This run uses the IHP SG13G2 PDK with a modified .lib file. The gates' delay, capacitance and power values were changed, so the results differ from those of the original IHP SG13G2. The other PDK files (.lef, .gds, wire RC) are unchanged.

==> src/rtl/sprite_line_fetch_pkg.sv <==
// Shared sprite pipeline definitions: fetch sequencer states and line timing constants.
// Imported by the fetch sequencer, its bus interface and the sprite manager.
package sprite_pkg;

    typedef enum logic [2:0] {
        FETCH_IDLE,
        FETCH_ADDR,
        FETCH_WAIT,
        FETCH_STROBE,
        FETCH_DONE
    } fetch_state_t;

    localparam int H_ACTIVE  = 640;
    localparam int SORT_TIME = 64;
    // Fetch starts once the visible area and the slot sort have both finished.
    localparam int FETCH_START_COL = H_ACTIVE + SORT_TIME;

    function automatic int sel_width(input int words);
        return (words > 1) ? $clog2(words) : 1;
    endfunction

endpackage

==> src/rtl/sprite_line_fetch_if.sv <==
// Bus between the line-fetch sequencer (master) and the sprite manager (slave).
// The overrun flag exists only when SPRITE_FETCH_OVERRUN_EN is defined.
interface sprite_line_fetch_if #(
    parameter int NUM_SLOTS      = 8,
    parameter int WORDS_PER_LINE = 2,
    parameter int COL_W          = 12,
    parameter int IDX_W          = $clog2(NUM_SLOTS + 1)
);
    import sprite_pkg::*;

    localparam int SEL_W = sel_width(WORDS_PER_LINE);

    // Handshake: slot_index/word_sel are stable from the address cycle through the
    // strobe; word_valid is a one-hot, one-cycle strobe with no ready/backpressure,
    // so the consumer must take the RAM data in exactly that cycle.
    logic [COL_W-1:0]          pix_col;
    logic                      enable;
    logic [IDX_W-1:0]          slot_index;
    logic [SEL_W-1:0]          word_sel;
    logic [WORDS_PER_LINE-1:0] word_valid;
    logic                      busy;
    logic                      line_done;
`ifdef SPRITE_FETCH_OVERRUN_EN
    logic                      overrun;
`endif
    fetch_state_t              dbg_state;

    modport master (
        input  pix_col, enable,
`ifdef SPRITE_FETCH_OVERRUN_EN
        output overrun,
`endif
        output slot_index, word_sel, word_valid, busy, line_done, dbg_state
    );

    modport slave (
        output pix_col, enable,
`ifdef SPRITE_FETCH_OVERRUN_EN
        input  overrun,
`endif
        input  slot_index, word_sel, word_valid, busy, line_done, dbg_state
    );

endinterface

==> src/rtl/sprite_line_fetch_latency_ctr.sv <==
// Loadable down-counter with terminal-count flag; times the RAM read-latency wait.
module fetch_latency_ctr #(
    parameter int W = 4
) (
    input  logic         clk,
    input  logic         resetn,
    input  logic         i_load,
    input  logic [W-1:0] i_load_val,
    input  logic         i_dec,
    output logic         o_tc
);
    logic [W-1:0] r_count;

    always_ff @(posedge clk or negedge resetn) begin
        if (!resetn) begin
            r_count <= '0;
        end else if (i_load) begin
            r_count <= i_load_val;
        end else if (i_dec && (r_count != '0)) begin
            r_count <= r_count - W'(1);
        end
    end

    assign o_tc = (r_count == '0);

endmodule

==> src/rtl/sprite_line_fetch.sv <==
// Per-scanline sprite graphics fetch sequencer: walks every slot/word in h-blank.
// Optional sticky abort flag: define SPRITE_FETCH_OVERRUN_EN to add bus.overrun.
module sprite_line_fetch #(
    parameter int NUM_SLOTS      = 8,
    parameter int WORDS_PER_LINE = 2,
    parameter int READ_LATENCY   = 3,
    parameter int COL_W          = 12,
    parameter int START_COL      = sprite_pkg::FETCH_START_COL,
    parameter int IDX_W          = $clog2(NUM_SLOTS + 1)
) (
    input  logic                clk,
    input  logic                resetn,
    sprite_line_fetch_if.master bus
);
    import sprite_pkg::*;

    localparam int SEL_W = sel_width(WORDS_PER_LINE);
    localparam int LAT_W = 4;
    // WAIT lasts READ_LATENCY-1 cycles: load N-2 and leave when the counter hits 0.
    localparam logic [LAT_W-1:0] WAIT_LOAD = (READ_LATENCY > 1) ? LAT_W'(READ_LATENCY - 2) : '0;
    localparam logic [IDX_W-1:0] IDLE_IDX  = IDX_W'(NUM_SLOTS);
    localparam logic [IDX_W-1:0] LAST_SLOT = IDX_W'(NUM_SLOTS - 1);
    localparam logic [SEL_W-1:0] LAST_WORD = SEL_W'(WORDS_PER_LINE - 1);
    localparam logic [COL_W-1:0] TRIG_COL  = COL_W'(START_COL);

    fetch_state_t              r_state;
    logic [IDX_W-1:0]          r_slot;
    logic [SEL_W-1:0]          r_word;
    logic [WORDS_PER_LINE-1:0] r_word_valid;
    logic                      r_busy;
    logic                      r_line_done;

    logic                      w_trigger;
    logic                      w_abort;
    logic                      w_last_word;
    logic                      w_last_slot;
    logic                      w_to_done;
    logic                      w_lat_tc;
    logic [WORDS_PER_LINE-1:0] w_word_onehot;

    assign w_trigger     = bus.enable && (bus.pix_col == TRIG_COL);
    assign w_abort       = (r_state != FETCH_IDLE) && (bus.pix_col == '0);
    assign w_last_word   = (r_word == LAST_WORD);
    assign w_last_slot   = (r_slot == LAST_SLOT);
    assign w_to_done     = (r_state == FETCH_STROBE) && w_last_word && w_last_slot && !w_abort;
    assign w_word_onehot = WORDS_PER_LINE'(1) << r_word;

    fetch_latency_ctr #(.W(LAT_W)) u_lat (
        .clk        (clk),
        .resetn     (resetn),
        .i_load     (r_state == FETCH_ADDR),
        .i_load_val (WAIT_LOAD),
        .i_dec      (r_state == FETCH_WAIT),
        .o_tc       (w_lat_tc)
    );

    always_ff @(posedge clk or negedge resetn) begin
        if (!resetn) begin
            r_state      <= FETCH_IDLE;
            r_slot       <= IDLE_IDX;
            r_word       <= '0;
            r_word_valid <= '0;
            r_busy       <= 1'b0;
            r_line_done  <= 1'b0;
        end else begin
            r_word_valid <= '0;
            r_line_done  <= 1'b0;
            if (w_abort) begin
                r_state <= FETCH_IDLE;
                r_slot  <= IDLE_IDX;
                r_word  <= '0;
                r_busy  <= 1'b0;
            end else begin
                case (r_state)
                    FETCH_IDLE: begin
                        if (w_trigger) begin
                            r_state <= FETCH_ADDR;
                            r_slot  <= '0;
                            r_word  <= '0;
                            r_busy  <= 1'b1;
                        end
                    end
                    FETCH_ADDR: begin
                        if (READ_LATENCY > 1) begin
                            r_state <= FETCH_WAIT;
                        end else begin
                            r_state      <= FETCH_STROBE;
                            r_word_valid <= w_word_onehot;
                        end
                    end
                    FETCH_WAIT: begin
                        if (w_lat_tc) begin
                            r_state      <= FETCH_STROBE;
                            r_word_valid <= w_word_onehot;
                        end
                    end
                    FETCH_STROBE: begin
                        // Counters only advance below their terminal values, so they saturate.
                        if (!w_last_word) begin
                            r_word  <= r_word + SEL_W'(1);
                            r_state <= FETCH_ADDR;
                        end else if (!w_last_slot) begin
                            r_word  <= '0;
                            r_slot  <= r_slot + IDX_W'(1);
                            r_state <= FETCH_ADDR;
                        end else begin
                            r_state     <= FETCH_DONE;
                            r_line_done <= 1'b1;
                        end
                    end
                    FETCH_DONE: begin
                        r_state <= FETCH_IDLE;
                        r_slot  <= IDLE_IDX;
                        r_word  <= '0;
                        r_busy  <= 1'b0;
                    end
                    default: r_state <= FETCH_IDLE;
                endcase
            end
        end
    end

`ifdef SPRITE_FETCH_OVERRUN_EN
    logic r_overrun;

    always_ff @(posedge clk or negedge resetn) begin
        if (!resetn) begin
            r_overrun <= 1'b0;
        end else if (w_abort) begin
            r_overrun <= 1'b1;
        end else if (w_to_done) begin
            r_overrun <= 1'b0;
        end
    end

    assign bus.overrun = r_overrun;
`endif

    assign bus.slot_index = r_slot;
    assign bus.word_sel   = r_word;
    assign bus.word_valid = r_word_valid;
    assign bus.busy       = r_busy;
    assign bus.line_done  = r_line_done;
    assign bus.dbg_state  = r_state;

endmodule
==> src/flat_wrapper.sv <==
// flat-port wrapper written by rule: the top's interface ports become plain ports
module sprite_line_fetch_flat import sprite_pkg::*;
#(
    parameter int NUM_SLOTS      = 8,
    parameter int WORDS_PER_LINE = 2,
    parameter int READ_LATENCY   = 3,
    parameter int COL_W          = 12,
    parameter int START_COL      = sprite_pkg::FETCH_START_COL,
    parameter int IDX_W          = $clog2(NUM_SLOTS + 1)
)
  (clk, resetn, bus_pix_col, bus_enable, bus_slot_index, bus_word_sel, bus_word_valid, bus_busy, bus_line_done, bus_dbg_state);
  sprite_line_fetch_if #(.NUM_SLOTS(NUM_SLOTS), .WORDS_PER_LINE(WORDS_PER_LINE), .COL_W(COL_W), .IDX_W(IDX_W)) bus_i ();
  input  logic clk;
  input  logic resetn;
  input wire logic [$bits(bus_i.pix_col)-1:0] bus_pix_col;
  input wire logic [$bits(bus_i.enable)-1:0] bus_enable;
  output wire logic [$bits(bus_i.slot_index)-1:0] bus_slot_index;
  output wire logic [$bits(bus_i.word_sel)-1:0] bus_word_sel;
  output wire logic [$bits(bus_i.word_valid)-1:0] bus_word_valid;
  output wire logic [$bits(bus_i.busy)-1:0] bus_busy;
  output wire logic [$bits(bus_i.line_done)-1:0] bus_line_done;
  output wire logic [$bits(bus_i.dbg_state)-1:0] bus_dbg_state;
  assign bus_i.pix_col = bus_pix_col;
  assign bus_i.enable = bus_enable;
  assign bus_slot_index = bus_i.slot_index;
  assign bus_word_sel = bus_i.word_sel;
  assign bus_word_valid = bus_i.word_valid;
  assign bus_busy = bus_i.busy;
  assign bus_line_done = bus_i.line_done;
  assign bus_dbg_state = bus_i.dbg_state;
  sprite_line_fetch #(.NUM_SLOTS(NUM_SLOTS), .WORDS_PER_LINE(WORDS_PER_LINE), .READ_LATENCY(READ_LATENCY), .COL_W(COL_W), .START_COL(START_COL), .IDX_W(IDX_W)) u_core (.clk(clk), .resetn(resetn), .bus(bus_i));
endmodule
==> config.mk <==
export PLATFORM = ihp-sg13g2
export DESIGN_NAME = sprite_line_fetch_flat
export DESIGN_NICKNAME = d
export VERILOG_FILES = /design/src/rtl/sprite_line_fetch_pkg.sv /design/src/rtl/sprite_line_fetch_if.sv /design/src/rtl/sprite_line_fetch_latency_ctr.sv /design/src/rtl/sprite_line_fetch.sv /design/src/flat_wrapper.sv
export SDC_FILE = /design/constraint.sdc
export NUM_CORES = 1
export LEC_CHECK = 0
export BUFFER_PORTS_ARGS = -buffer_cell sg13g2_buf_2
export CAP_MARGIN = 40
export CORE_AREA = 30 30 93 96
export DETAILED_ROUTE_END_ITERATION = 10
export DIE_AREA = 0 0 123 126
export LIB_FILES = /design/modified/sg13g2_stdcell_typ_1p20V_25C.lib
export PLACE_DENSITY = 0.73
export SLEW_MARGIN = 5
export SYNTH_ARGS = -nofsm -noshare
export SYNTH_HDL_FRONTEND = slang
export SYNTH_SLANG_ARGS = --single-unit
==> constraint.sdc <==
create_clock -name clk -period 1.4 [get_ports clk]
set_clock_uncertainty 0.15 [all_clocks]
set_input_delay 0.14 -clock clk [delete_from_list [all_inputs] [get_ports clk]]
set_output_delay 0.14 -clock clk [all_outputs]
set_load 0.02 [all_outputs]
==> ihp-sg13g2_excerpts/config.mk <==
# Excerpt of ihp-sg13g2/config.mk
# The design's config.mk overrides what is set with ?=.
export DONT_USE_CELLS += \
sg13g2_lgcp_1 \
sg13g2_sighold \
sg13g2_slgcp_1 \
sg13g2_dfrbp_2
export CORE_MARGIN ?= 17.5
export PLACE_DENSITY ?= 0.65
export MIN_ROUTING_LAYER    ?= Metal2
export MAX_ROUTING_LAYER    ?= Metal5
==> ihp-sg13g2_excerpts/tech.lef <==
# Excerpt of ihp-sg13g2/lef/sg13g2_tech.lef
LAYER Metal1
  TYPE ROUTING ;
  DIRECTION HORIZONTAL ;
  PITCH 0.42 ;
  WIDTH 0.16 ;
END Metal1
LAYER Metal2
  TYPE ROUTING ;
  DIRECTION VERTICAL ;
  PITCH 0.48 ;
  WIDTH 0.20 ;
END Metal2
LAYER Metal3
  TYPE ROUTING ;
  DIRECTION HORIZONTAL ;
  PITCH 0.42 ;
  WIDTH 0.20 ;
END Metal3
LAYER Metal4
  TYPE ROUTING ;
  DIRECTION VERTICAL ;
  PITCH 0.48 ;
  WIDTH 0.20 ;
END Metal4
LAYER Metal5
  TYPE ROUTING ;
  DIRECTION HORIZONTAL ;
  PITCH 0.42 ;
  WIDTH 0.20 ;
END Metal5
# Excerpt of ihp-sg13g2/lef/sg13g2_stdcell.lef
SITE CoreSite
  CLASS CORE ;
  SIZE 0.48 BY 3.78 ;
END CoreSite
==> ihp-sg13g2_excerpts/setRC.tcl <==
# Excerpt of ihp-sg13g2/setRC.tcl
# kohm/um and pF/um, for estimates until the routed wires are extracted.
set_layer_rc -layer Metal2 -resistance 2.53519E-03 -capacitance 1.69121E-04
set_layer_rc -layer Metal3 -resistance 1.54329E-03 -capacitance 1.82832E-04
set_layer_rc -layer Metal4 -resistance 6.31424E-04 -capacitance 1.66454E-04
set_layer_rc -layer Metal5 -resistance 6.84051E-04 -capacitance 8.57431E-05
set_wire_rc -signal -resistance 2.07259E-03 -capacitance 1.73072E-04
set_wire_rc -clock -resistance 2.48603E-03 -capacitance 1.44812E-04
==> ihp-sg13g2_excerpts/modified/cells.lib <==
/* Modified .lib (not the original IHP SG13G2 values) */
/* Excerpt of the modified library that the flow read. It holds, for a selection of cell families,
   the type with the most instances after synthesis of the first run. It also covers part of the
   worst setup path after layout of the first run. Delay tables are given for some arcs of that
   path, cut to the rows and columns near its slews and loads. Of an arc's conditions, only those
   that set its delay on the path are kept. The other tables are samples, cut to their first index
   points. Everything else is left out. */
/* /design/modified/sg13g2_stdcell_typ_1p20V_25C.lib (modified) */
library (sg13g2_stdcell_typ_1p20V_25C) {
  delay_model : table_lookup;
  capacitive_load_unit (1,pf);
  leakage_power_unit : "1pW";
  time_unit : "1ns";
  voltage_unit : "1V";
  input_threshold_pct_fall : 50;
  input_threshold_pct_rise : 50;
  nom_voltage : 1.2;
  output_threshold_pct_fall : 50;
  output_threshold_pct_rise : 50;
  slew_lower_threshold_pct_fall : 20;
  slew_lower_threshold_pct_rise : 20;
  slew_upper_threshold_pct_fall : 80;
  slew_upper_threshold_pct_rise : 80;
  power_lut_template (POWER_7x7ds1) {
    variable_1 : input_transition_time;
    variable_2 : total_output_net_capacitance;
  }
  lu_table_template (TIMING_DELAY_7x7ds1) {
    variable_1 : input_net_transition;
    variable_2 : total_output_net_capacitance;
  }
  power_lut_template (passive_POWER_7x1ds1) {
    variable_1 : input_transition_time;
  }
  cell (sg13g2_a21oi_1) {
    area : 9.072;
    cell_leakage_power : 167.136;
    pin (Y) {
      direction : "output";
      function : "!((A1*A2)+B1)";
      max_capacitance : 0.3;
      internal_power () {
        related_pin : "B1";
        rise_power (POWER_7x7ds1) {
          index_1 ("0.0186, 0.0966");
          index_2 ("0.001, 0.0234, 0.039");
          values ( \
            "0.00266778, 0.00320006, 0.00315096", \
            "0.00259707, 0.00290401, 0.00296115" \
          );
        }
      }
    }
    pin (A1) {
      direction : "input";
      capacitance : 0.00259197;
    }
    pin (A2) {
      direction : "input";
      capacitance : 0.00262256;
    }
    pin (B1) {
      direction : "input";
      capacitance : 0.00247533;
    }
  }
  cell (sg13g2_a21oi_2) {
    area : 14.5152;
    pin (Y) {
      direction : "output";
      function : "!((A1*A2)+B1)";
      max_capacitance : 0.6;
      timing () {
        related_pin : "A1";
        timing_sense : negative_unate;
        timing_type : combinational;
        cell_fall (TIMING_DELAY_7x7ds1) {
          index_1 ("0.0966, 0.174");
          index_2 ("0.001, 0.0468");
          values ( \
            "0.0936741, 0.25822", \
            "0.118578, 0.312359" \
          );
        }
      }
    }
    pin (A1) {
      direction : "input";
      capacitance : 0.00499921;
    }
    pin (A2) {
      direction : "input";
      capacitance : 0.00522904;
    }
    pin (B1) {
      direction : "input";
      capacitance : 0.00485049;
    }
  }
  cell (sg13g2_and4_1) {
    area : 14.5152;
    cell_leakage_power : 243.054;
    pin (X) {
      direction : "output";
      function : "(A*B*C*D)";
      max_capacitance : 0.3;
      timing () {
        related_pin : "D";
        timing_sense : positive_unate;
        timing_type : combinational;
        cell_fall (TIMING_DELAY_7x7ds1) {
          index_1 ("0.0186, 0.0966");
          index_2 ("0.001, 0.0234");
          values ( \
            "0.0830642, 0.148797", \
            "0.126971, 0.193245" \
          );
        }
      }
    }
    pin (A) {
      direction : "input";
      capacitance : 0.0020143;
    }
    pin (B) {
      direction : "input";
      capacitance : 0.00212142;
    }
    pin (C) {
      direction : "input";
      capacitance : 0.00211751;
    }
    pin (D) {
      direction : "input";
      capacitance : 0.00212428;
    }
  }
  cell (sg13g2_buf_2) {
    area : 9.072;
    cell_leakage_power : 216.039;
    pin (X) {
      direction : "output";
      function : "A";
      max_capacitance : 0.6;
      timing () {
        related_pin : "A";
        timing_sense : positive_unate;
        timing_type : combinational;
        cell_rise (TIMING_DELAY_7x7ds1) {
          index_1 ("0.0186, 0.0966");
          index_2 ("0.001, 0.0468, 0.078");
          values ( \
            "0.0818597, 0.184255, 0.248152", \
            "0.136522, 0.240496, 0.304322" \
          );
        }
      }
    }
    pin (A) {
      direction : "input";
      capacitance : 0.00272403;
    }
  }
  cell (sg13g2_dfrbpq_1) {
    area : 48.9888;
    cell_leakage_power : 413.518;
    pin (Q) {
      direction : "output";
      function : "IQ";
      max_capacitance : 0.3;
    }
    pin (CLK) {
      direction : "input";
      capacitance : 0.00249271;
      internal_power () {
        rise_power (passive_POWER_7x1ds1) {
          index_1 ("0.0186, 0.0966");
          values ( \
            "0.0108259, 0.0104473" \
          );
        }
      }
    }
    pin (D) {
      direction : "input";
      capacitance : 0.00127766;
    }
    pin (RESET_B) {
      direction : "input";
      capacitance : 0.00457799;
    }
    ff (IQ,IQN) {
      clear : "RESET_B'";
      clocked_on : "CLK";
      next_state : "D";
    }
  }
  cell (sg13g2_dfrbpq_2) {
    area : 50.8032;
    pin (Q) {
      direction : "output";
      function : "IQ";
      max_capacitance : 0.6;
      timing () {
        related_pin : "CLK";
        timing_sense : non_unate;
        timing_type : rising_edge;
        cell_fall (TIMING_DELAY_7x7ds1) {
          index_1 ("0.0186, 0.0966");
          index_2 ("0.001, 0.0468");
          values ( \
            "0.16346, 0.224586", \
            "0.200286, 0.261341" \
          );
        }
      }
    }
    pin (CLK) {
      direction : "input";
      capacitance : 0.00250115;
    }
    pin (D) {
      direction : "input";
      capacitance : 0.00128095;
    }
    pin (RESET_B) {
      direction : "input";
      capacitance : 0.00461765;
    }
    ff (IQ,IQN) {
      clear : "RESET_B'";
      clocked_on : "CLK";
      next_state : "D";
    }
  }
  cell (sg13g2_inv_1) {
    area : 5.4432;
    cell_leakage_power : 98.285;
    pin (Y) {
      direction : "output";
      function : "!(A)";
      max_capacitance : 0.3;
      timing () {
        related_pin : "A";
        timing_sense : negative_unate;
        timing_type : combinational;
        cell_rise (TIMING_DELAY_7x7ds1) {
          index_1 ("0.0186, 0.0966");
          index_2 ("0.001, 0.0234, 0.039");
          values ( \
            "0.0217986, 0.0899907, 0.135825", \
            "0.0422234, 0.135022, 0.182683" \
          );
        }
      }
    }
    pin (A) {
      direction : "input";
      capacitance : 0.00326889;
    }
  }
  cell (sg13g2_mux2_1) {
    area : 18.144;
    cell_leakage_power : 374.435;
    pin (X) {
      direction : "output";
      function : "(!S*A0)+(S*A1)";
      max_capacitance : 0.3;
      timing () {
        related_pin : "S";
        timing_sense : negative_unate;
        timing_type : combinational;
        when : "(A0 * !A1)";
        cell_fall (TIMING_DELAY_7x7ds1) {
          index_1 ("0.174, 0.3294, 0.6408");
          index_2 ("0.001, 0.0234, 0.039");
          values ( \
            "0.224189, 0.300617, 0.342839", \
            "0.259587, 0.336125, 0.378231", \
            "0.311364, 0.38793, 0.430145" \
          );
        }
      }
    }
    pin (A0) {
      direction : "input";
      capacitance : 0.00325324;
    }
    pin (A1) {
      direction : "input";
      capacitance : 0.00337499;
    }
    pin (S) {
      direction : "input";
      capacitance : 0.00590886;
    }
  }
  cell (sg13g2_nand3_1) {
    area : 9.072;
    cell_leakage_power : 77.5945;
    pin (Y) {
      direction : "output";
      function : "!(A*B*C)";
      max_capacitance : 0.3;
      timing () {
        related_pin : "A";
        timing_sense : negative_unate;
        timing_type : combinational;
        cell_rise (TIMING_DELAY_7x7ds1) {
          index_1 ("0.0186, 0.0966");
          index_2 ("0.001, 0.0234, 0.039");
          values ( \
            "0.037147, 0.129611, 0.192308", \
            "0.0714766, 0.191934, 0.256646" \
          );
        }
      }
    }
    pin (A) {
      direction : "input";
      capacitance : 0.00311015;
    }
    pin (B) {
      direction : "input";
      capacitance : 0.00325025;
    }
    pin (C) {
      direction : "input";
      capacitance : 0.0032175;
    }
  }
  cell (sg13g2_nor2_1) {
    area : 7.2576;
    cell_leakage_power : 97.0205;
    pin (Y) {
      direction : "output";
      function : "!(A+B)";
      max_capacitance : 0.3;
    }
    pin (A) {
      direction : "input";
      capacitance : 0.00389207;
    }
    pin (B) {
      direction : "input";
      capacitance : 0.0037364;
    }
  }
  cell (sg13g2_nor4_1) {
    area : 10.8864;
    pin (Y) {
      direction : "output";
      function : "!(A+B+C+D)";
      max_capacitance : 0.3;
      timing () {
        related_pin : "D";
        timing_sense : negative_unate;
        timing_type : combinational;
        cell_rise (TIMING_DELAY_7x7ds1) {
          index_1 ("0.0186, 0.0966");
          index_2 ("0.001, 0.0234");
          values ( \
            "0.0641542, 0.306616", \
            "0.0861664, 0.329544" \
          );
        }
      }
    }
    pin (A) {
      direction : "input";
      capacitance : 0.00382304;
    }
    pin (B) {
      direction : "input";
      capacitance : 0.00384384;
    }
    pin (C) {
      direction : "input";
      capacitance : 0.00380458;
    }
    pin (D) {
      direction : "input";
      capacitance : 0.00362572;
    }
  }
  cell (sg13g2_o21ai_1) {
    area : 9.072;
    cell_leakage_power : 138.038;
    pin (Y) {
      direction : "output";
      function : "!((A1+A2)*B1)";
      max_capacitance : 0.3;
      timing () {
        related_pin : "A1";
        timing_sense : negative_unate;
        timing_type : combinational;
        cell_rise (TIMING_DELAY_7x7ds1) {
          index_1 ("0.0186, 0.0966, 0.174");
          index_2 ("0.001, 0.0234, 0.039");
          values ( \
            "0.0855571, 0.286243, 0.42366", \
            "0.122046, 0.327721, 0.4655", \
            "0.145772, 0.363219, 0.501503" \
          );
        }
      }
      internal_power () {
        related_pin : "B1";
        rise_power (POWER_7x7ds1) {
          index_1 ("0.0186, 0.0966, 0.174");
          index_2 ("0.001, 0.0234, 0.039");
          values ( \
            "0.0012083, 0.00157471, 0.00156927", \
            "0.00109887, 0.00140631, 0.00143412", \
            "0.00120466, 0.00130311, 0.00140039" \
          );
        }
      }
    }
    pin (A1) {
      direction : "input";
      capacitance : 0.003911;
    }
    pin (A2) {
      direction : "input";
      capacitance : 0.0038751;
    }
    pin (B1) {
      direction : "input";
      capacitance : 0.00372317;
    }
  }
  cell (sg13g2_or4_1) {
    area : 14.5152;
    cell_leakage_power : 111.698;
    pin (X) {
      direction : "output";
      function : "(A+B+C+D)";
      max_capacitance : 0.3;
      timing () {
        related_pin : "A";
        timing_sense : positive_unate;
        timing_type : combinational;
        cell_rise (TIMING_DELAY_7x7ds1) {
          index_1 ("0.0186, 0.0966");
          index_2 ("0.001, 0.0234");
          values ( \
            "0.0682255, 0.138563", \
            "0.111736, 0.181919" \
          );
        }
      }
    }
    pin (A) {
      direction : "input";
      capacitance : 0.00315718;
    }
    pin (B) {
      direction : "input";
      capacitance : 0.00304652;
    }
    pin (C) {
      direction : "input";
      capacitance : 0.00300656;
    }
    pin (D) {
      direction : "input";
      capacitance : 0.00290639;
    }
  }
  cell (sg13g2_xnor2_1) {
    area : 14.5152;
    cell_leakage_power : 157.761;
    pin (Y) {
      direction : "output";
      function : "!(A^B)";
      max_capacitance : 0.3;
      timing () {
        related_pin : "A";
        timing_sense : non_unate;
        timing_type : combinational;
        cell_rise (TIMING_DELAY_7x7ds1) {
          index_1 ("0.0186, 0.0966");
          index_2 ("0.001, 0.0234, 0.039");
          values ( \
            "0.0723468, 0.247932, 0.367542", \
            "0.108977, 0.290715, 0.410809" \
          );
        }
      }
    }
    pin (A) {
      direction : "input";
      capacitance : 0.00489096;
    }
    pin (B) {
      direction : "input";
      capacitance : 0.00442683;
    }
  }
}
# results with the modified .lib
# The excerpt's cells in the synthesized netlist of the first run
# synth_cells_by_type
cell	count	total_area_um2
dfrbpq_1	16	783.8
o21ai_1	12	108.9
inv_1	9	49.0
a21oi_1	8	72.6
nor2_1	8	58.1
nor4_1	6	65.3
nand3_1	5	45.4
or4_1	3	43.5
mux2_1	2	36.3
and4_1	2	29.0
buf_2	2	18.1
a21oi_2	1	14.5
xnor2_1	1	14.5
types not in the excerpt (15)	29	306.6
all cells	104	1645.6

# Slew, load and delay along the final worst setup path of the first run
# Loads are pin plus wire capacitance. Wire resistance can move a delay away from a plain table lookup.
# layout_path_start
path_kind	reg2reg
launch_clock_arrival_ns	0.2760
# layout_arcs
cell	arc	edges	input_wire_delay_ns	in_slew_ns	fanout	output_load_pF	arc_delay_ns
dfrbpq_2	CLK to Q	rise to fall	0.0000	0.0727	4	0.0213	0.2159
and4_1	D to X	fall to fall	0.0004	0.0443	2	0.0091	0.1214
nor4_1	D to Y	fall to rise	0.0000	0.0450	1	0.0066	0.1318
a21oi_2	A1 to Y	rise to fall	0.0001	0.1508	1	0.0085	0.1415
a21oi_2	A2 to Y	fall to rise	0.0001	0.0952	5	0.0286	0.2390
mux2_1	S to X	rise to fall	0.0003	0.2159	1	0.0035	0.2423
# layout_capture
arrival_ns	1.3687
required_time_ns	1.4195
slack_ns	0.0508

# results with the modified .lib
==> results of run 1 <==
==> worst max-delay path by stage <==
stage,startpoint,endpoint,depth (start not counted)
floorplan,u_core.bus.dbg_state[1]$_DFFE_PN0P_,u_core.bus.slot_index[0]$_DFFE_PN0P_,6
global placement,bus_pix_col[5],u_core.bus.slot_index[0]$_DFFE_PN0P_,6
detailed placement,bus_pix_col[5],u_core.bus.slot_index[2]$_DFFE_PN0P_,6
CTS,u_core.bus.dbg_state[2]$_DFFE_PN0P_,u_core.bus.word_valid[0]$_DFF_PN0_,6
global route,u_core.bus.dbg_state[2]$_DFFE_PN0P_,u_core.bus.slot_index[0]$_DFFE_PN0P_,6
finish,u_core.bus.slot_index[2]$_DFFE_PN0P_,u_core.bus.slot_index[0]$_DFFE_PN0P_,5
==> repair_timing <==
action | in CTS | in global routing
gates resized for setup | 0 | 10
setup endpoints to repair | 1 | 11
pin swaps | 1 | 5
hold buffers | 1 | 0
hold endpoints to repair | 4 | 0
setup buffers | 2 | 3
==> placed cells by master, fill, tap and decap left out, types with 2 or more instances in the layout <==
cell and count:
buf_2 33, dfrbpq_2 5, and4_1 2, and2_1 2
dfrbpq_1 11, nand3_1 5, nor2_1 8, a21oi_1 7
nor3_1 4, nor2b_1 2, o21ai_1 12, nand2_1 4
nand2b_1 2, inv_1 9, a21o_1 3, a22oi_1 2
buf_1 19, a21oi_2 2, nor4_1 6, mux2_1 2
or4_1 3
==> report_power, final <==
group          total (mW)  switching (mW)  internal [mW]
sequential          0.842          0.0862          0.756
combinational       0.704           0.376          0.327
clock               0.208          0.0942          0.114
==> synthesized netlist by cell type, drive strengths merged, types with 2 or more instances <==
cell    instances
dfrbpq         16
nand2b          3
nor2            8
a22oi           2
a21oi           9
inv            10
nor4            7
nor3            5
buf             5
and4            2
nor2b           2
nand3           5
o21ai          12
nand2           4
or4             3
mux2            2
and2            2
a21o            3
==> critical path: stages, from the launching register on <==
cell	delay (ns)
dfrbpq_2	0.22
and4_1	0.12
nor4_1	0.13
a21oi_2	0.14
a21oi_2	0.24
mux2_1	0.24
==> stage by stage <==
step,setup TNS [ns],util,cells
5_1_grt,-0.00214,0.524,154
4_1_cts,0,0.510,152
3_5_place_dp,-0.434,0.486,141
6_report,0,0.524,154
3_3_place_gp,-0.0391,0.486,141
2_1_floorplan,0,-,104
==> layout make-up <==
| class | instances | area share |
|---|---|---|
| sequential | 16 | 0.377 |
| multi-input combinational | 73 | 0.362 |
| timing repair buffer | 47 | 0.202 |
| clock buffer | 8 | 0.0320 |
| inverter | 10 | 0.0268 |
==> logic make-up after synthesis <==
group | count (synthesis) | synth area share
compound gates | 26 | 0.155
xor+xnor | 1 | 0.00882
buf+inv | 15 | 0.0684
flops | 16 | 0.476
mux | 2 | 0.0221
simple gates | 44 | 0.269
==> sequential cells by signal, summed over array words and instances, names as in the netlist <==
signal	flops
u_core.bus.slot_index	4
u_core.u_lat.r_count	4
u_core.bus.dbg_state	3
u_core.bus.word_valid	2
u_core.bus.busy	1
u_core.bus.line_done	1
u_core.bus.word_sel	1
==> routing by layer <==
metal   vias up  global-route usage  routed length [µm]
Metal1      484                   -                   -
Metal2      407              0.0846                1940
Metal3       20              0.0558                1760
Metal4        0                   0                  76
Metal5        -                   0                   0
==> flow_summary.ini, run 1 <==
[drt]
drc = 0
routedWlPerCell_um = 24.5
wl_um = 3770
num_vias = 911
viasPerCell = 5.92
ant_nets = 0
first_iter_violations = 31
firstDrtPassIters = 4

[placement]
post-place-ws_ns = -0.128
portBuffers = 26
gp_congestion = 0.583
placement.cell_area_um2 = 1950
hpwl_um = 3050

[logic_synthesis]
ys_types = 28
synth_seq_cells = 16
synth.net_count = 119
yosys_warnings = 1
yosysSeqAreaShare = 0.476
yosysTopAreaCell = dfrbpq_1
synthTopCellsByArea = dfrbpq_1 48%, o21ai_1 6.6%, a21oi_1 4.4%
yosysTopAreaCellShare = 0.476
syn_area_um2 = 1650
synth_ff_type = dfrbpq_1
syn_area_per_cell_um2 = 15.8
synth_cells = 104

[hold_path]
hold_depth = 4
min_from = bus_pix_col[6]
whs_endpoint = u_core.bus.busy$_DFFE_PN0P_
min_path_type = in -> reg

[timing]
slew_violations = 0
finalHoldWorstSlack_ns = 0.0621
hold_viol_final = 0
drv_fanout = 0
setup_viol = 0
max_freq_mhz = 741
fin_ws_ns = 0.0508
slew_headroom = 0.908
fin_crit_ns = 1.35
worstMarginPinSlew_ns = 0.231
period_share = 0.964

[global_routing]
grt-ovfl-total = 0
grt_antenna_before_repair = 0
grtUsageTotal = 0.0342
grt_start_max_net_pins = 9
grt_first_pass_wirelength_um = 5820
first_global_vias = 915

[critical_path]
path_class = reg -> reg
cp-start-kind = flop
cp_data_required_time_ns = 1.42
reg2regPathDepth = 5
worstReg2RegEnd = u_core.bus.slot_index[0]$_DFFE_PN0P_
r2r_slack_ns = 0.05
reg2reg_from = u_core.bus.slot_index[2]$_DFFE_PN0P_
cp_max_fo = 5
arrival_ns = 1.37
critical_path.endpoint_type = flop

[floorplanning]
core_um2 = 4010
start_util = 0.410
die-area_um2 = 15500
die_w_um = 123
die-height_um = 126
io_pins = 27
rows = 17
tap_cells = 0

[pwr]
power.leakage_nw = 146
power_mw = 1.75
cellPowerDensity_nw_per_um2 = 835
ir_drop_mv = 6.47

[clock_tree]
cts_buffer_depth = 2
tritoncts.num_buffers = 5
path_clk_slew_ns = 0.07
cts.sinks = 16
cts_root_buf = buf_2
clock_latency_ns = 0.28
cts_tree = done
cts_max_level = 2

[final_layout]
diodes = 0
fin_nets = 168
syn_to_final_growth_pct = 27.7
fin_area_um2 = 2100
seq_area_um2 = 793
n_fill_cell = 247
multi_input_area_um2 = 760
drive_gt1_frac = 0.305

[job]
maxCapViolCount = 0

[run_status]
status = completed
No activity file was read; power rests on OpenSTA's default activity.
==> run 2: changes to the inputs <==
CELL_PAD_IN_SITES_DETAIL_PLACEMENT = 1   (was default)
CELL_PAD_IN_SITES_GLOBAL_PLACEMENT = 2   (was default)
CORE_AREA = default   (was 30 30 93 96)
CORE_MARGIN = 30   (was default)
CORE_UTILIZATION = 30   (was default)
DIE_AREA = default   (was 0 0 123 126)
PLACE_DENSITY = 0.8   (was 0.73)
# results with the modified .lib
==> run 2 against run 1 <==
Effect of this change: the run now ends with negative setup slack unresolved; first-iteration DRC count is 6.5% lower; critical path depth grew 1; largest power group unchanged; die area is 16% higher; largest cell class unchanged; worst setup slack got worse by 0.081 ns.
==> flow_summary.ini, run 2 (synthesis results as in run 1) <==
[critical_path]
critical_path.endpoint_type = flop
cp_num_buf_inv = 2
cpPeakStageDelay_ns = 0.23
cp-start-kind = flop
reg2reg_from = u_core.bus.dbg_state[0]$_DFFE_PN0P_
path_class = reg -> reg
worstReg2RegEnd = u_core.bus.slot_index[3]$_DFFE_PN1P_
r2r_slack_ns = -0.03
cp_top_family = compound AO/OA/AOI/OAI gates
crit_start = u_core.bus.dbg_state[0]$_DFFE_PN0P_
reg2regPathDepth = 6
cp_max_fo = 6
crit_slowest_cell = dfrbpq_2
cp_cell_sequence = inv_1 > nor4_1 > a21oi_1 > a21oi_2 > buf_1 > mux2_1
cp_data_required_time_ns = 1.42
arrival_ns = 1.45

[run_status]
status = complete, but fails checks
violations = negative setup slack

[pwr]
p_seq_frac = 0.453
power_mw = 1.86
p_switching_mw = 0.585
cellPowerDensity_nw_per_um2 = 862
pwr-share-clk = 0.160
switching_share = 0.315
combPwrFrac = 0.387
ir_drop_mv = 5.05
p_int_mw = 1.27
power.leakage_nw = 217

[drt]
metal4_length_um = 39
routedWlPerCell_um = 25.8
wl_metal3_um = 1970
wl_metal2_um = 2120
drc = 0
viasPerCell = 5.84
num_vias = 935
wl_um = 4120
ant_nets = 0
firstDrtPassIters = 4
first_iter_violations = 29

[floorplanning]
rows = 19
start_util = 0.312
die-area_um2 = 18000
die-height_um = 134
tap_cells = 0
core_um2 = 5270
die_w_um = 134
io_pins = 27

[clock_tree]
tritoncts.num_buffers = 5
path_clk_slew_ns = 0.06
cts_root_buf = buf_4
cts_buffer_depth = 2
cts.sinks = 16
clock_latency_ns = 0.28
cts_tree = done
cts_max_level = 2

[final_layout]
fin_area_um2 = 2150
syn_to_final_growth_pct = 30.9
fin_nets = 174
diodes = 0
final_cell_mix = 29 x buf_2, 26 x buf_1, 12 x o21ai_1, 12 x dfrbpq_1, 9 x inv_1
drive_gt1_frac = 0.281
fin_cells = 160
final_common_cell = buf_2

[hold_path]
whs_endpoint = u_core.bus.busy$_DFFE_PN0P_
min_from = bus_pix_col[6]
min_path_type = in -> reg
hold_depth = 4

[timing]
slew_headroom = 0.886
drv_fanout = 0
fin_crit_ns = 1.43
period_share = 1.02
fin_ws_ns = -0.0297
worstMarginPinSlew_ns = 0.285
max_freq_mhz = 699
slew_violations = 0
hold_viol_final = 0
rsz0062_at_grt = true
setup_viol = 1

[placement]
gp_congestion = 0.511
hpwl_um = 3410
place_inst = 146
portBuffers = 26
placement.cell_area_um2 = 1980

[global_routing]
grt_first_pass_wirelength_um = 6240
first_global_vias = 994
grt_antenna_before_repair = 0
grt-ovfl-total = 0
grtUsageTotal = 0.0321
grt_start_max_net_pins = 9

[job]
maxCapViolCount = 0
==> run 2: changes by cell type in the layout (fill, tap and decap cells not counted), sizes merged <==
cell | before | now
buf | 54 | 60
==> run 2: final cells by class <==
class	count	area [µm²]
clock buffer	8	94.3
fill	398	3120
inverter	10	56.2
multi-input combinational	73	766
sequential	16	791
timing repair buffer	53	446
==> run 2: through the flow <==
stage	util	hold slack, ns	TNS [ns]	worst slack (ns)
2_1_floorplan	-	0.0851	0	0.0130
3_3_place_gp	0.375	0.161	-0.115	-0.0350
3_5_place_dp	0.375	0.180	-0.590	-0.150
4_1_cts	0.399	0.0512	0	0.00529
5_1_grt	0.408	0.0754	-0.132	-0.0789
6_report	0.408	0.0587	-0.0297	-0.0297
==> run 2: power by group through the flow <==
stage / clock network, mW / logic (mW) / registers [mW]
floorplan: 0 / 0.388 / 0.872
global placement: 0 / 0.653 / 0.845
detailed placement: 0 / 0.676 / 0.849
CTS: 0.304 / 0.696 / 0.842
global route: 0.319 / 0.789 / 0.853
finish: 0.296 / 0.719 / 0.841
==> run 2: per-layer routing <==
metal	track usage	part of all wire
Metal5	0	0
Metal3	0.0540	0.48
Metal2	0.0767	0.51
Metal4	0	0.0095
==> run 2: how the worst max path moves through the flow <==
stage                                                end  slack [ns]  cells past startpoint
floorplan           u_core.bus.slot_index[0]$_DFFE_PN0P_        0.01                      6
global placement    u_core.bus.slot_index[1]$_DFFE_PN0P_       -0.04                      6
detailed placement  u_core.bus.slot_index[1]$_DFFE_PN0P_       -0.15                      6
CTS                 u_core.bus.slot_index[1]$_DFFE_PN0P_       0.005                      6
global route        u_core.bus.slot_index[3]$_DFFE_PN1P_       -0.08                      6
finish              u_core.bus.slot_index[3]$_DFFE_PN1P_       -0.03                      6
==> run 2: worst register-to-register path, stage by stage, from the launching register on <==
cell	delay, ns
dfrbpq_2	0.23
inv_1	0.06
nor4_1	0.13
a21oi_1	0.16
a21oi_2	0.21
buf_1	0.19
mux2_1	0.20
==> run 2: timing repair <==
action                     in CTS  in global routing
setup endpoints to repair       2                  8
hold buffers                    1                  0
gates cloned                    0                  0
pin swaps                       1                  2
hold endpoints to repair        1                  0
setup buffers                   1                  4
gates resized for setup         3                  4
==> run 3: changes to the inputs <==
CORE_UTILIZATION = 33   (was 30)
PLACE_DENSITY = 0.84   (was 0.8)
clock period = 1.45 ns   (was 1.4 ns; I/O delays follow)
# results with the modified .lib
==> run 3 against run 2 <==
Effect of this change: the flow now finishes without violations; count of clock-buffer cells in the layout is 3 lower; non-clock buffer count decreased by 6; via count decreased by 6.4%; worst hold slack gained 0.014 ns.
==> flow_summary.ini, run 3 (synthesis results as in run 1) <==
[final_layout]
final_cell_mix = 27 x buf_2, 19 x buf_1, 12 x o21ai_1, 12 x dfrbpq_1, 9 x inv_1
drive_gt1_frac = 0.291
fin_area_um2 = 2090
fin_nets = 168
syn_to_final_growth_pct = 27.0
n_fill_cell = 364
multi_input_area_um2 = 771
diodes = 0
final_common_cell = buf_2
seq_area_um2 = 791

[drt]
ant_nets = 0
routedWlPerCell_um = 25.9
wl_um = 3920
wl_metal2_um = 2000
num_vias = 875
metal4_length_um = 8
firstDrtPassIters = 3
viasPerCell = 5.79
wl_metal3_um = 1910
drc = 0
first_iter_violations = 29

[timing]
setup_viol = 0
fin_crit_ns = 1.40
worstMarginPinSlew_ns = 0.304
max_freq_mhz = 716
period_share = 0.963
final.setup.tns_ns = 0
fin_ws_ns = 0.0534
drv_fanout = 0
finalHoldWorstSlack_ns = 0.0724
slew_violations = 0
slew_headroom = 0.879
hold_viol_final = 0

[pwr]
switching_share = 0.313
power.leakage_nw = 183
power_mw = 1.73
pwr-share-clk = 0.144
combPwrFrac = 0.380
cellPowerDensity_nw_per_um2 = 830
p_seq_frac = 0.476
p_int_mw = 1.19
p_switching_mw = 0.542
ir_drop_mv = 3.52

[clock_tree]
cts.sinks = 16
path_clk_slew_ns = 0.06
cts_tree = done
tritoncts.num_buffers = 5
cts_max_level = 2
cts_buffer_depth = 2
cts_root_buf = buf_4
clock_latency_ns = 0.28

[floorplanning]
core_um2 = 4770
io_pins = 27
tap_cells = 0
rows = 18
start_util = 0.345
die-height_um = 131
die_w_um = 131
die-area_um2 = 17100

[global_routing]
grt_antenna_before_repair = 0
first_global_vias = 903
grtUsageTotal = 0.0305
grt_start_max_net_pins = 9
grt-ovfl-total = 0
grt_first_pass_wirelength_um = 5770

[critical_path]
cp_data_required_time_ns = 1.47
r2r_slack_ns = 0.05
path_class = reg -> reg
cp_max_fo = 7
arrival_ns = 1.42
critical_path.endpoint_type = flop
cp-start-kind = flop

[hold_path]
min_path_type = in -> reg

[job]
maxCapViolCount = 0

[run_status]
status = completed

[placement]
gp_congestion = 0.514
placement.cell_area_um2 = 1940
portBuffers = 26
hpwl_um = 3140
post-place-ws_ns = -0.0575
[run 3: cell types whose count changed in the layout (fill, tap and decap cells not counted)]
cell     previous run  this run
buf_1              26        19
a21oi_1             8         7
buf_2              29        27
a21oi_2             1         2
[run 3: power by group through the flow]
stage / Clock, mW / Sequential [mW] / Combinational (mW)
CTS: 0.254 / 0.819 / 0.614
global placement: 0 / 0.822 / 0.604
floorplan: 0 / 0.839 / 0.376
detailed placement: 0 / 0.827 / 0.611
finish: 0.249 / 0.826 / 0.659
global route: 0.268 / 0.838 / 0.726
[run 3: worst paths after layout]
kind	from	to	cells past startpoint
hold reg to reg	u_core.bus.busy$_DFFE_PN0P_	u_core.bus.busy$_DFFE_PN0P_	2
setup reg to reg	u_core.bus.dbg_state[1]$_DFFE_PN0P_	u_core.bus.slot_index[3]$_DFFE_PN1P_	6
max in group asynchronous	resetn	u_core.bus.word_valid[0]$_DFF_PN0_	3
min in group asynchronous	resetn	u_core.u_lat.r_count[2]$_DFFE_PN0P_	2
setup / recovery	u_core.bus.dbg_state[1]$_DFFE_PN0P_	u_core.bus.slot_index[3]$_DFFE_PN1P_	6
hold / removal	bus_pix_col[11]	u_core.bus.busy$_DFFE_PN0P_	5
[run 3: repair_timing]
item / 4_1_cts / 5_1_grt
setup buffers: 0 / 4
pin swaps: 1 / 3
setup endpoints to repair: 1 / 8
gates resized for setup: 0 / 7
hold buffers: 1 / 0
gates cloned: 0 / 0
endpoints found under the hold margin: 1 / 0
[run 3: per-stage QoR]
step                utilization  instances
floorplan                     -        104
global placement          0.407        141
detailed placement        0.407        141
CTS                       0.426        147
global route              0.438        151
finish                    0.438        151
[run 3: per-layer routing]
metal | share of wire | vias to the layer above | GRT usage
Metal4 | 0.0020 | 0 | 0
Metal5 | 0 | - | 0
Metal1 | - | 478 | -
Metal2 | 0.51 | 393 | 0.0701
Metal3 | 0.49 | 4 | 0.0536
[run 3: worst max-delay path, cell delays in order, from the launching register on]
cell and delay (ns):
dfrbpq_2 0.24, nor3_2 0.07, or4_1 0.18, or2_2 0.15, a21oi_2 0.14, buf_1 0.17, mux2_1 0.19
[run 3: final cells by class]
| class | instances | share of cell area |
|---|---|---|
| Sequential cell | 16 | 0.378 |
| Multi-Input combinational cell | 73 | 0.369 |
| Timing Repair Buffer | 47 | 0.191 |
| Clock buffer | 5 | 0.0347 |
| Inverter | 10 | 0.0269 |
